**src/rtl/spi_dac_receiver.sv**
```systemverilog
// spi_dac_receiver: MCP4911-style SPI DAC responder; deserializes 16-bit write frames and loads them on LD.
module spi_dac_receiver #(
    parameter int FRAME_BITS  = 16,
    parameter int DATA_W      = 10,
    parameter int SYNC_STAGES = 2
) (
    input  logic              sysclk,
    input  logic              reset_n,
    input  logic              dac_sck,
    input  logic              dac_sdi,
    input  logic              dac_cs,
    input  logic              dac_ld,
    output logic [DATA_W-1:0] data_out,
    output logic [3:0]        config_out,
    output logic              data_valid,
    output logic              frame_err,
    output logic [15:0]       frame_cnt,
    output logic              busy
);
    localparam int HOLD_W = FRAME_BITS - 2;
    localparam logic [4:0] CNT_FULL = 5'(FRAME_BITS);
    localparam logic [4:0] CNT_MAX  = 5'(FRAME_BITS + 1);

    typedef enum logic [1:0] {IDLE, SHIFT, HOLD} state_t;

    state_t                  state_q, state_d;
    logic [SYNC_STAGES-1:0]  sck_sync_q, sdi_sync_q, cs_sync_q, ld_sync_q;
    logic                    sck_prev_q, cs_prev_q, ld_prev_q;
    logic [4:0]              cnt_q, cnt_d;
    logic [FRAME_BITS-1:0]   sh_q, sh_d;
    logic [HOLD_W-1:0]       hold_q, hold_d;
    logic                    pend_q, pend_d;
    logic [DATA_W-1:0]       data_q, data_d;
    logic [3:0]              cfg_q, cfg_d;
    logic                    valid_q, valid_d, err_q, err_d;
    logic [15:0]             fcnt_q, fcnt_d;
    logic                    sck_s, sdi_s, cs_s, ld_s;
    logic                    sck_rise, cs_fall, cs_rise, ld_fall, load;

    assign sck_s    = sck_sync_q[SYNC_STAGES-1];
    assign sdi_s    = sdi_sync_q[SYNC_STAGES-1];
    assign cs_s     = cs_sync_q[SYNC_STAGES-1];
    assign ld_s     = ld_sync_q[SYNC_STAGES-1];
    assign sck_rise = sck_s & ~sck_prev_q;
    assign cs_fall  = ~cs_s & cs_prev_q;
    assign cs_rise  = cs_s & ~cs_prev_q;
    assign ld_fall  = ~ld_s & ld_prev_q;

    always_comb begin
        state_d = state_q;
        cnt_d   = cnt_q;
        sh_d    = sh_q;
        hold_d  = hold_q;
        pend_d  = pend_q;
        data_d  = data_q;
        cfg_d   = cfg_q;
        fcnt_d  = fcnt_q;
        valid_d = 1'b0;
        err_d   = 1'b0;
        load    = 1'b0;
        case (state_q)
            IDLE: begin
                if (cs_fall) begin
                    state_d = SHIFT;
                    cnt_d   = '0;
                    sh_d    = '0;
                end
            end
            SHIFT: begin
                if (cs_rise) begin
                    if (cnt_q == CNT_FULL && !sh_q[FRAME_BITS-1]) begin
                        hold_d  = sh_q[FRAME_BITS-1:2];
                        pend_d  = 1'b1;
                        state_d = HOLD;
                        load    = ld_fall;
                    end else begin
                        err_d   = 1'b1;
                        state_d = pend_q ? HOLD : IDLE;
                    end
                end else begin
                    if (sck_rise) begin
                        sh_d  = {sh_q[FRAME_BITS-2:0], sdi_s};
                        cnt_d = (cnt_q == CNT_MAX) ? CNT_MAX : cnt_q + 5'd1;
                    end
                    err_d = ld_fall;
                end
            end
            default: begin
                load = ld_fall;
                if (cs_fall) begin
                    state_d = SHIFT;
                    cnt_d   = '0;
                    sh_d    = '0;
                end
            end
        endcase
        // A load in the same cycle as a new cs fall must not swallow the new frame.
        if (load) begin
            data_d  = hold_d[DATA_W-1:0];
            cfg_d   = hold_d[HOLD_W-1 -: 4];
            valid_d = 1'b1;
            fcnt_d  = fcnt_q + 16'd1;
            pend_d  = 1'b0;
            state_d = (state_d == SHIFT) ? SHIFT : IDLE;
        end
    end

    always_ff @(posedge sysclk or negedge reset_n) begin
        if (!reset_n) begin
            sck_sync_q <= '0;
            sdi_sync_q <= '0;
            cs_sync_q  <= '1;
            ld_sync_q  <= '1;
            sck_prev_q <= 1'b0;
            cs_prev_q  <= 1'b1;
            ld_prev_q  <= 1'b1;
            state_q    <= IDLE;
            cnt_q      <= '0;
            sh_q       <= '0;
            hold_q     <= '0;
            pend_q     <= 1'b0;
            data_q     <= '0;
            cfg_q      <= '0;
            valid_q    <= 1'b0;
            err_q      <= 1'b0;
            fcnt_q     <= '0;
        end else begin
            sck_sync_q <= {sck_sync_q[SYNC_STAGES-2:0], dac_sck};
            sdi_sync_q <= {sdi_sync_q[SYNC_STAGES-2:0], dac_sdi};
            cs_sync_q  <= {cs_sync_q[SYNC_STAGES-2:0], dac_cs};
            ld_sync_q  <= {ld_sync_q[SYNC_STAGES-2:0], dac_ld};
            sck_prev_q <= sck_s;
            cs_prev_q  <= cs_s;
            ld_prev_q  <= ld_s;
            state_q    <= state_d;
            cnt_q      <= cnt_d;
            sh_q       <= sh_d;
            hold_q     <= hold_d;
            pend_q     <= pend_d;
            data_q     <= data_d;
            cfg_q      <= cfg_d;
            valid_q    <= valid_d;
            err_q      <= err_d;
            fcnt_q     <= fcnt_d;
        end
    end

    assign data_out   = data_q;
    assign config_out = cfg_q;
    assign data_valid = valid_q;
    assign frame_err  = err_q;
    assign frame_cnt  = fcnt_q;
    assign busy       = (state_q == SHIFT);
endmodule
```
**config.mk**
```make
export PLATFORM = asap7
export DESIGN_NAME = spi_dac_receiver
export DESIGN_NICKNAME = d
export VERILOG_FILES = /design/src/rtl/spi_dac_receiver.sv
export SDC_FILE = /design/constraint.sdc
export NUM_CORES = 1
export LEC_CHECK = 0
export BUFFER_PORTS_ARGS = -buffer_cell BUFx3_ASAP7_75t_R
export CAP_MARGIN = 10
export CORE_ASPECT_RATIO = 0.6
export CORE_MARGIN = 1.5
export CORE_UTILIZATION = 30
export CORNER = TC
export CTS_CLUSTER_SIZE = 40
export DETAILED_ROUTE_END_ITERATION = 10
export PLACE_DENSITY_LB_ADDON = 0.12
export SYNTH_ARGS = -nofsm -noshare
export SYNTH_HDL_FRONTEND = slang
export SYNTH_SLANG_ARGS = --single-unit
```
**constraint.sdc**
```tcl
# times in ps, capacitances in fF
create_clock -name sysclk -period 780 [get_ports sysclk]
set_input_delay 0 -clock sysclk [delete_from_list [all_inputs] [get_ports sysclk]]
set_output_delay 0 -clock sysclk [all_outputs]
set_load 5 [all_outputs]
```
=== After elaboration in Yosys (flattened, before gate mapping) ===
Cells that the tools add are included.

* Add/subtract/negate cells: 2
* Reduce and logical (&&, ||, !) cells: 9
* Equality and inequality tests: 6
* Bitwise logic cells: 8
* Mux-type cells: 30

{| class="wikitable"
|+ Operator list
! cell !! number
|-
| $mux 16 || 4
|-
| $mux 14 || 3
|-
| $mux 5 || 5
|-
| $add 16x1->16 const B || 1
|-
| $mux 2 || 6
|-
| $mux 1 || 11
|-
| $eq 5x5->1 const B || 2
|-
| $reduce_bool 2->1 || 4
|-
| $reduce_and 3->1 || 2
|-
| $add 5x1->5 const B || 1
|-
| $and 1x1->1 || 4
|-
| $eq 2x1->1 const B || 2
|-
| $not 1->1 || 4
|-
| $logic_not 2->1 || 1
|-
| $ne 2x1->1 const B || 1
|-
| $ne 2x2->1 const B || 1
|-
| $pmux 1 s2 || 1
|-
| $logic_and 1x1->1 || 1
|-
| $logic_not 1->1 || 1
|}

* Word-level logic and storage cells: 72
* Output and inout bits: 33
* Register bits after elaboration: 81
* Input bits: 6

=== Longest topological paths before layout ===
Gate-level depths: netlist (run 1).

* Word-level depth: 8
* Gate-level depth with buffers: 7
* Depth with buffers taken out: 6

=== Worst setup path after synthesis (run 1) ===
OpenSTA, ideal clock, no wires.

* Path type: reg2reg
* From: register cnt_q[3]
* To: register fcnt_q[13], in the netlist frame_cnt[13]
* Setup slack: 503.6 ps
* Cell stages (with the launch flop): 7
* Library setup time: 27.9 ps
* Arrival: 248.5 ps
* Path buffers: 1
* Required time: 752.1 ps
* Clock period less this slack: 276.4 ps
* Cell sequence: DFFASRHQNx1 -> INVx1 -> OR5x1 -> OA21x2 -> BUFx6f -> OR5x1 -> XNOR2x1

* Cells in the longest elaborated chain, start to end: 5

{| class="wikitable"
|+ RTL lines
! what !! line !! RTL
|-
| start, declared || 29 || <nowiki>logic [4:0] cnt_q, cnt_d;</nowiki>
|-
| start signal, assigned || 136 || <nowiki>cnt_q <= cnt_d;</nowiki>
|-
| $eq 5x5->1 || 71 || <nowiki>if (cnt_q == CNT_FULL && !sh_q[FRAME_BITS-1]) begin</nowiki>
|-
| $logic_and 1x1->1 || 71 ||
|-
| $mux 1 || 71 ||
|-
| $mux 1 || 70 || <nowiki>if (cs_rise) begin</nowiki>
|-
| $pmux 1 s2 || 61 || <nowiki>case (state_q)</nowiki>
|-
| end signal, assigned || 144 || <nowiki>fcnt_q <= fcnt_d;</nowiki>
|-
| end, declared || 36 || <nowiki>logic [15:0] fcnt_q, fcnt_d;</nowiki>
|}

Every way passes these cells.
A chain may end at the register's enable or synchronous reset.

=== Final worst setup path (run 1) ===
* From: register cnt_q[3]
* To: register cfg_q[3], in the netlist config_out[3]

* Cells in the longest elaborated chain, start to end: 5
* Elaborated cells between the ends (all ways): 8
* Classes of those cells: eq/ne (1); mux (6); reduce/logical (1)

{| class="wikitable"
|+ RTL lines
! what !! line !! RTL
|-
| $eq 5x5->1 * || 71 ||
|-
| $logic_and 1x1->1 * || 71 ||
|-
| $mux 1 or $mux 14 (tied branches) || 71 ||
|-
| $mux 1 or $mux 14 (tied branches) || 70 ||
|-
| $pmux 1 s2 or $mux 14 (tied branches) || 61 ||
|-
| end signal, assigned || 141 || <nowiki>cfg_q <= cfg_d;</nowiki>
|-
| end, declared || 34 || <nowiki>logic [3:0] cfg_q, cfg_d;</nowiki>
|}

Every way passes the cells marked *; elsewhere a longest branch is shown, timed or not.

==> results of run 1 <==
## cells in the mapped netlist, types with 6 or more instances
master,count
AND3x1,15
OR3x1,11
OR4x1,12
AOI21x1,15
AND2x2,19
DFFASRHQNx1,81
XNOR2x2,7
OA21x2,7
OA211x2,17
XNOR2x1,7
INVx1,63
NAND2x1,6
AO21x1,34
## final cells by class
cell class	instances	area, sq um	area share [%]
clock inverters	5	0.933	1.43
tie cells	81	3.54	5.44
multi-input cells	174	18.4	28.3
inverters	67	2.99	4.59
well taps	74	2.16	3.31
clock buffers	11	1.33	2.04
flip-flops and latches	81	30.7	47.1
repair buffers	62	5.09	7.81
## flip-flops by register name, summed over array words and instances, names as in the netlist
| register | cells |
|---|---|
| ld_sync_q | 2 |
| cs_sync_q | 2 |
| sck_sync_q | 2 |
| state_q | 2 |
| data_valid | 1 |
| frame_cnt | 16 |
| sck_prev_q | 1 |
| cnt_q | 5 |
| sdi_sync_q | 2 |
| hold_q | 14 |
| sh_q | 16 |
| pend_q | 1 |
| config_out | 4 |
| frame_err | 1 |
| ld_prev_q | 1 |
| cs_prev_q | 1 |
| data_out | 10 |
## worst paths after layout
kind	from	to	slack, ps	cells after the start
max reg2reg	cnt_q[3]	config_out[3]	444	6
min reg2reg	sck_sync_q[0]	sck_sync_q[1]	46	1
min	reset_n	frame_cnt[11]	3	4
max in group asynchronous	reset_n	ld_prev_q	708	4
min in group sysclk	dac_sdi	sdi_sync_q[0]	14	6
max	cnt_q[3]	config_out[3]	444	6
## repair_timing
item | CTS | global route
endpoints found under the hold margin | 36 | 0
hold buffers | 23 | 0
resized for setup | 0 | 0
## worst min-delay path, stage by stage
cell   delay (ps)
BUFx2          13
BUFx2          16
BUFx3          17
BUFx3          63
## report_power, final
| group | total (mW) | switching (mW) | internal, mW |
|---|---|---|---|
| clock | 0.0830 | 0.0473 | 0.0357 |
| sequential | 0.0792 | 0.00296 | 0.0762 |
| combinational | 0.0220 | 0.0146 | 0.00736 |
## kinds of logic after synthesis
group,after synthesis,synth area share (%)
other cells,1,0.0813
compound gates,82,15.9
flops,81,57.1
buf+inv,83,8.62
simple gates,78,13.9
xor+xnor,14,4.36
## metal layers
metal	vias up	part of all wire [%]	track usage [%]
M1	1294	-	-
M2	2022	51	13.1
M3	132	40	7.43
M4	27	6.6	1.81
M5	0	2.1	1.24
M6	0	0	0
M7	-	0	0
## per-stage QoR
| step | setup slack, ps | total power, mW | util (%) | hold WS, ps |
|---|---|---|---|---|
| 4_1_cts | 443 | 0.187 | 37.9 | 5.45 |
| 5_1_grt | 428 | 0.193 | 37.9 | 5.83 |
| 3_3_place_gp | 453 | 0.102 | 35.6 | 4.04 |
| 2_1_floorplan | 504 | 0.0970 | - | -26.7 |
| 6_report | 444 | 0.184 | 37.9 | 2.63 |
| 3_5_place_dp | 446 | 0.102 | 35.6 | 4.11 |
==> metrics.yaml, run 1 <==
power:
  leakagePower_nw: 48.5
  ir_drop_mv: 0.916
  p_per_area_nw_per_um2: 2830
sta:
  slew_headroom_pct: 51.4
  fmax_mhz: 2980
  rsz0062_at_grt: "false"
  fin_crit_ps: 336
  finalSetupTns_ps: 0
  setup_viol: 0
  skew_ps: 4.72
  finalHoldViolCount: 0
  fin_crit_sh_pct: 43.0
  worst_pin_slew_ps: 155
  drv_slew: 0
yosys:
  synth_top_cell_by_area: "DFFASRHQNx1"
  yosys_warnings: 1
  synth_area_sq_um: 53.8
  ys_seq_elements: 81
  synth_cell_type_count: 31
  synth_top_area_share_pct: 57.1
  yosysSeqAreaShare_pct: 57.1
  async_flop_share_pct: 100
  synthTopCellsByArea: "DFFASRHQNx1 57%, AO21x1 5.5%, INVx1 5.1%"
  synth_area_per_cell_sq_um: 0.159
  syn_inst: 339
  synth_flop_cell: "DFFASRHQNx1"
setup_path:
  path_class: "reg2reg"
  cp-start-kind: "flip-flop"
  crit_buf_inv: 2
  crit_fanout: 19
  path_cells: "INVx1 > OR5x1 > OA21x2 > INVx2 > AND3x1 > AO21x1"
  cp.arrival_ps: 384
  slowest_stage: "DFFASRHQNx1"
  slowest_delay_ps: 82
  worst_setup_path_end_kind: "flip-flop"
  cp_data_required_time_ps: 828
  critPathTopFamily: "simple AND/OR/NAND/NOR gates"
routing:
  wl_m2_um: 523
  m3_length_um: 408
  drc_errors: 0
  wl_per_cell_um: 1.84
  drt-initial-drc-count: 86
  dr.pass1.iters: 4
  vias: 3475
  viasPerCell: 6.26
  dr_wl_m4_um: 67
  wl_um: 1020
  postRouteAntennaNets: 0
die:
  dieArea_sq_um: 271
  start_util_pct: 31.3
  die_h_um: 13.4
  num_rows: 37
  io_pins: 39
  die_w_um: 20.3
  coreArea_sq_um: 172
cts:
  clockBufferDepth: 2
  cts_setup_buffers: 0
  h-tree-depth: 3
  cts_buffers: 9
  cts.sinks: 81
  path_clk_slew_ps: 28
  clockRootBuffer: "BUFx4"
  clk_latency_ps: 65
  cts_tree: "done"
global_route:
  grt_pass1_wl_um: 1640
  grt_overflow: 0
  first_global_vias: 3105
  gr-usage-all-layers_pct: 4.75
  grt_max_degree: 50
min_path:
  hold_class: "in2async"
place:
  dpl.cell_count: 516
  gp_congestion: 0.538
  dp_hpwl_um: 698
  io_buffers: 38
  placed_cell_area_sq_um: 61.2
final_layout:
  nets: 482
  num_antenna_cells: 0
  final_cells: 555
  nFillCells: 835
  syn2layout_area_growth_pct: 21.1
  layout_common_cells: "81 x DFFASRHQNx1, 81 x TIEHIx1, 63 x INVx1"
  drive_gt1_share_pct: 29.1
  design_area_sq_um: 65.2
flow_run:
  drv_cap: 0
status:
  status: "finished, final reports clean"
Note: power is estimated with default switching activity, not from simulation.
==> run 2: changes to the inputs <==
--- a/config.mk
+++ b/config.mk
@@ -5,6 +5,7 @@
 export SDC_FILE = /design/constraint.sdc
 export NUM_CORES = 1
 export LEC_CHECK = 0
+export ABC_AREA = 1
 export BUFFER_PORTS_ARGS = -buffer_cell BUFx3_ASAP7_75t_R
 export CAP_MARGIN = 10
 export CORE_ASPECT_RATIO = 0.6
==> constraint.sdc (replaced) <==
# times in ps, capacitances in fF
create_clock -name sysclk -period 320 [get_ports sysclk]
set_input_delay 0 -clock sysclk [delete_from_list [all_inputs] [get_ports sysclk]]
set_output_delay 0 -clock sysclk [all_outputs]
set_load 5 [all_outputs]
==> metrics.yaml, run 2 <==
setup_path:
  worst-r2r-setup-slack_ps: 11  # -433 ps
  slowest_delay_ps: 77  # -4 ps
  cp.arrival_ps: 357  # -27 ps
  slowest_stage: "DFFASRHQNx1"
  crit_fanout: 23  # +4
  path_cells: "INVx4 > NOR2x2 > AND2x4 > AOI21x1 > NOR2x2 > BUFx6f > XOR2x2"
  startpoint: "state_q[1]"
  r2r-start: "state_q[1]"
  cp-start-kind: "flip-flop"
  worst_setup_path_end_kind: "flip-flop"
  path_class: "reg2reg"
  crit_buf_inv: 2  # unchanged
  cp_data_required_time_ps: 368  # -460 ps
  critPathTopFamily: "simple AND/OR/NAND/NOR gates"
  crit_top_cell: "NOR2x2"
die:
  die_h_um: 13.5  # +1.3%
  io_pins: 39  # unchanged
  start_util_pct: 30.9  # -0.40 points
  num_rows: 38  # +2.7%
  die_w_um: 20.6  # +1.4%
  dieArea_sq_um: 279  # +2.7%
  coreArea_sq_um: 180  # +4.6%
yosys:
  synth_top_area_share_pct: 55.3  # -1.8 points
  yosys_warnings: 1  # unchanged
  netlist_top_cells_count: "81 x DFFASRHQNx1, 66 x INVx1, 31 x NOR2x1, 23 x OAI21x1, 21 x AO21x1"
  async_flop_share_pct: 100  # unchanged
  syn_inst: 353  # +4.1%
  ys_seq_elements: 81  # unchanged
  synth_area_per_cell_sq_um: 0.157  # -0.82%
  synth_top_cell_by_area: "DFFASRHQNx1"
  synthTopCellsByArea: "DFFASRHQNx1 55%, INVx1 5.2%, NOR2x1 4.9%"
  yosysSeqAreaShare_pct: 55.3  # -1.8 points
  synth_area_sq_um: 55.6  # +3.3%
  yosysMostFrequentCell: "DFFASRHQNx1"
  synth_cell_type_count: 31  # unchanged
  synth_flop_cell: "DFFASRHQNx1"
routing:
  postRouteAntennaNets: 0  # unchanged
  vias: 3436  # -1.1%
  dr.pass1.iters: 2  # -2
  wl_um: 997  # -2.4%
  viasPerCell: 5.88  # -6.0%
  drc_errors: 0  # unchanged
  wl_per_cell_um: 1.71  # -7.2%
  drt-initial-drc-count: 89  # +3.5%
place:
  io_buffers: 38  # unchanged
  gp_congestion: 0.537  # -0.20%
  placed_cell_area_sq_um: 64.0  # +4.6%
  pre_cts_slack_ps: 17.0  # -429 ps
  dpl.cell_count: 542  # +5.0%
  dp_hpwl_um: 695  # -0.44%
flow_run:
  drv_cap: 0  # unchanged
cts:
  cts_hold_buf: 26  # +13%
  clk_latency_ps: 65  # about the same
  cts.sinks: 81  # unchanged
  cts_setup_buffers: 0  # unchanged
  clockBufferDepth: 2  # unchanged
  cts_buffers: 9  # unchanged
  h-tree-depth: 3  # unchanged
  clockRootBuffer: "BUFx4"
  cts_tree: "done"
  cts_resized: 0  # unchanged
  path_clk_slew_ps: 27  # about the same
final_layout:
  num_antenna_cells: 0  # unchanged
  design_area_sq_um: 67.7  # +3.9%
  final_util_pct: 37.6  # -0.28 points
  nets: 509  # +5.6%
  layout_common_cells: "81 x DFFASRHQNx1, 81 x TIEHIx1, 66 x INVx1"
  syn2layout_area_growth_pct: 21.8
  final_cells: 584  # +5.2%
  drive_gt1_share_pct: 26.6  # -2.5 points
sta:
  setup_ws_ps: 11.5  # -433 ps
  finalHoldViolCount: 0  # unchanged
  slew_headroom_pct: 38.7  # -13 points
  rsz0062_at_grt: "false"
  finalSetupTns_ps: 0  # unchanged
  setup_viol: 0  # unchanged
  drv_slew: 0  # unchanged
  worst_pin_slew_ps: 196  # +40.8 ps
  skew_ps: 5.12  # +0.399 ps
  fin_crit_ps: 309  # -27.2 ps
  fmax_mhz: 3240  # +8.8%
  fin_crit_sh_pct: 96.4  # +53 points
global_route:
  grt_overflow: 0  # unchanged
  grt_pass1_wl_um: 1640  # -0.12%
  gr-usage-all-layers_pct: 4.58  # -0.16 points
  grt_max_degree: 42  # -16%
  first_global_vias: 3143  # +1.2%
min_path:
  hold_class: "in2async"
status:
  status: "finished, final reports clean"
power:
  ir_drop_mv: 2.47  # +170%
  leakagePower_nw: 50.2  # +3.7%
  p_per_area_nw_per_um2: 7120  # +150%
==> run 2: cell types whose count changed after synthesis, moves of 7 or more <==
cell / change
AND2x2: -13
AND3x1: -8
AO21x1: -13
NAND2x1: +9
NOR2x1: +29
OA211x2: -17
OA21x2: +9
OAI21x1: +20
OR3x1: -10
XNOR2x1: -7
XOR2x2: +13
==> run 2: kinds of logic (layout without fill, tap and decap cells) <==
group / after synthesis / count (layout) / share of synthesized area, %
other: 1 / 81 / 0.0787
AO/OA/AOI/OAI: 81 / 81 / 15.5
flip-flops: 81 / 81 / 55.3
AND/OR/NAND/NOR: 92 / 92 / 16.5
XOR/XNOR: 14 / 14 / 4.04
buffers and inverters: 84 / 159 / 8.63
==> run 2: metal layers <==
| layer | vias up | part of all wire, % | routed length [um] | track usage [%] |
|---|---|---|---|---|
| M4 | 28 | 6.1 | 61 | 1.83 |
| M1 | 1334 | - | - | - |
| M2 | 1956 | 50 | 495 | 12.0 |
| M5 | 0 | 2.0 | 20 | 0.970 |
| M7 | - | 0 | 0 | 0 |
| M3 | 118 | 42 | 420 | 7.78 |
| M6 | 0 | 0 | 0 | 0 |
==> run 2: tightest hold or removal path, delay by kind of cell <==
kind / cells / cell delay [ps]
buffers and inverters: 6 / 108
==> run 2: area by class of cell <==
| class | count | area [sq um] |
|---|---|---|
| timing repair buffer | 75 | 6.42 |
| sequential | 81 | 30.7 |
| tie | 81 | 3.54 |
| clock buffer | 11 | 1.30 |
| inverter | 68 | 3.03 |
| tap | 76 | 2.22 |
| multi-input combinational | 187 | 20.0 |
| clock inverter | 5 | 0.452 |
| fill | 906 | 112 |
==> run 2: metrics by stage <==
stage	total power, mW	hold slack, ps
2_1_floorplan	0.274	-26.7
3_3_place_gp	0.291	4.12
3_5_place_dp	0.291	4.09
4_1_cts	0.488	9.66
5_1_grt	0.503	12.3
6_report	0.482	9.99
==> run 2: where the power goes <==
part	leakage [nW]	switching (mW)	total [mW]	internal, mW
clock network	2.16	0.109	0.192	0.0826
logic	36.2	0.0525	0.0842	0.0317
registers	11.9	0.0104	0.206	0.195
==> run 2: worst paths after layout <==
check,endpoint,depth (start not counted)
min reg2reg,sck_sync_q[1],1
max reg2reg,frame_cnt[0],7
max in group asynchronous,sck_prev_q,6
max,frame_cnt[0],7
min in group sysclk,ld_sync_q[0],6
min,hold_q[11],6
==> run 3: changes to the inputs <==
--- a/config.mk
+++ b/config.mk
@@ -15,6 +15,7 @@
 export CTS_CLUSTER_SIZE = 40
 export DETAILED_ROUTE_END_ITERATION = 10
 export PLACE_DENSITY_LB_ADDON = 0.12
+export RECOVER_POWER = 50
 export SYNTH_ARGS = -nofsm -noshare
 export SYNTH_HDL_FRONTEND = slang
 export SYNTH_SLANG_ARGS = --single-unit
==> metrics.yaml, run 3 (synthesized netlist as in run 2, its figures left out) <==
sta:
  setup_viol: 0  # unchanged
  skew_ps: 5.12  # +0.00369 ps
  setup_ws_ps: 11.8  # +0.300 ps
  finalHoldViolCount: 0  # unchanged
  fmax_mhz: 3240  # about the same
  fin_crit_ps: 308  # -0.300 ps
  finalSetupTns_ps: 0  # unchanged
  worst_pin_slew_ps: 194  # -2.25 ps
  fin_crit_sh_pct: 96.3  # about the same
  drv_slew: 0  # unchanged
  slew_headroom_pct: 39.4  # +0.70 points
  rsz0062_at_grt: "false"
  holdWs_ps: 16.6  # +6.56 ps
final_layout:
  final_cells: 584  # unchanged
  layout_common_cells: "81 x DFFASRHQNx1, 81 x TIEHIx1, 66 x INVx1"
  drive_gt1_share_pct: 26.6  # unchanged
  num_antenna_cells: 0  # unchanged
  nets: 509  # unchanged
  syn2layout_area_growth_pct: 21.4
die:
  io_pins: 39  # unchanged
  dieArea_sq_um: 279  # unchanged
  die_h_um: 13.5  # unchanged
  start_util_pct: 30.9  # unchanged
  die_w_um: 20.6  # unchanged
  coreArea_sq_um: 180  # unchanged
  num_rows: 38  # unchanged
setup_path:
  startpoint: "state_q[1]"
  crit_fanout: 23  # unchanged
  path_class: "reg2reg"
  crit_top_cell: "NOR2x2"
  cp_data_required_time_ps: 369  # about the same
  r2r-start: "state_q[1]"
  slowest_stage: "DFFASRHQNx1"
  r2r_cells: 7  # unchanged
  cp.arrival_ps: 357  # about the same
  cp-start-kind: "flip-flop"
  path_cells: "INVx4 > NOR2x2 > AND2x4 > AOI21x1 > NOR2x2 > BUFx6f > XOR2x2"
  worst_setup_path_end_kind: "flip-flop"
  slowest_delay_ps: 77  # about the same
power:
  sequentialPowerShare_pct: 42.8  # about the same
  p_sw_share_pct: 35.8  # +0.084 points
  p_int_uw: 309  # -0.27%
  leakagePower_nw: 49.7  # -1.1%
  p_sw_uw: 172  # about the same
  clkPwrFrac_pct: 39.9  # about the same
  p_per_area_nw_per_um2: 7130  # +0.16%
  comb_power_share_pct: 17.3  # -0.2 points
  ir_drop_mv: 2.47  # about the same
flow_run:
  drv_cap: 0  # unchanged
routing:
  vias: 3441  # +0.15%
  wl_per_cell_um: 1.71  # unchanged
  wl_um: 997  # unchanged
  drt-initial-drc-count: 88  # -1.1%
  postRouteAntennaNets: 0  # unchanged
  viasPerCell: 5.89  # +0.15%
  dr.pass1.iters: 2  # unchanged
  drc_errors: 0  # unchanged
cts:
  cts_tree: "done"
  cts_buffers: 9  # unchanged
  cts_hold_buf: 26  # unchanged
  clockRootBuffer: "BUFx4"
  clk_latency_ps: 65  # about the same
  cts_setup_buffers: 0  # unchanged
  clockBufferDepth: 2  # unchanged
  cts_resized: 0  # unchanged
  h-tree-depth: 3  # unchanged
  cts.sinks: 81  # unchanged
  path_clk_slew_ps: 27  # about the same
min_path:
  hp-start: "dac_ld"
  whs_path_depth: 6
  hold_class: "in2reg"
place:
  gp_congestion: 0.537  # unchanged
  dpl.cell_count: 542  # unchanged
  pre_cts_slack_ps: 17.0  # unchanged
  io_buffers: 38  # unchanged
  dp_hpwl_um: 695  # unchanged
global_route:
  first_global_vias: 3143  # unchanged
  grt_pass1_wl_um: 1640  # unchanged
  gr-usage-all-layers_pct: 4.58  # unchanged
  grt_max_degree: 42  # unchanged
  grt_overflow: 0  # unchanged
status:
  status: "finished, final reports clean"
[run 3: cell types whose count changed in the layout (fill, tap and decap cells not counted)]
| cell | change |
|---|---|
| BUFx2 | +10 |
| BUFx3 | -9 |
| BUFx6f | -1 |
[run 3: through the flow]
stage	util [%]	cell area (sq um)	total power, mW
after global routing	37.5	67.5	0.503
after detailed placement	35.6	64.0	0.291
final	37.5	67.5	0.481
after global placement	35.6	64.0	0.291
after floorplan	-	59.1	0.274
after CTS	37.6	67.7	0.488
[run 3: worst paths after layout]
path	end	slack, ps
min	ld_sync_q[0]	17
max reg2reg	frame_cnt[0]	12
max in group asynchronous	sck_prev_q	223
min in group asynchronous	ld_sync_q[1]	21
max	frame_cnt[0]	12
min reg2reg	sck_sync_q[1]	46
[run 3: power by group through the flow]
stage / logic [mW] / registers [mW] / clock network, mW
3_5_place_dp: 0.0791 / 0.212 / 0
5_1_grt: 0.0889 / 0.207 / 0.207
4_1_cts: 0.0846 / 0.206 / 0.198
6_report: 0.0833 / 0.206 / 0.192
2_1_floorplan: 0.0620 / 0.212 / 0
3_3_place_gp: 0.0788 / 0.212 / 0
[run 3: final cells by class]
cell class	instances	area (sq um)
tie	81	3.54
clock inverter	5	0.452
clock buffer	11	1.30
fill	905	113
sequential	81	30.7
multi-input combinational	187	20.0
inverter	68	3.03
timing repair buffer	75	6.21
tap	76	2.22
[run 3: critical path, delay by kind of cell, from the launching register on]
kind                      cells  cell delay, ps
AOI/OAI and AO/OA             1              23
and+or+nand+nor               3              85
xor gates and xnor gates      1              40
DFF                           1              77
buffers and inverters         2              60
[run 3: routing by layer]
metal  part of all wire (%)  wire [um]  vias up  track usage [%]
M1                        -          -     1334                -
M2                       50        499     1958             12.0
M3                       42        416      121             7.78
M4                      6.0         60       28             1.83
M5                      2.0         20        0            0.970
M6                        0          0        0                0
M7                        0          0        -                0
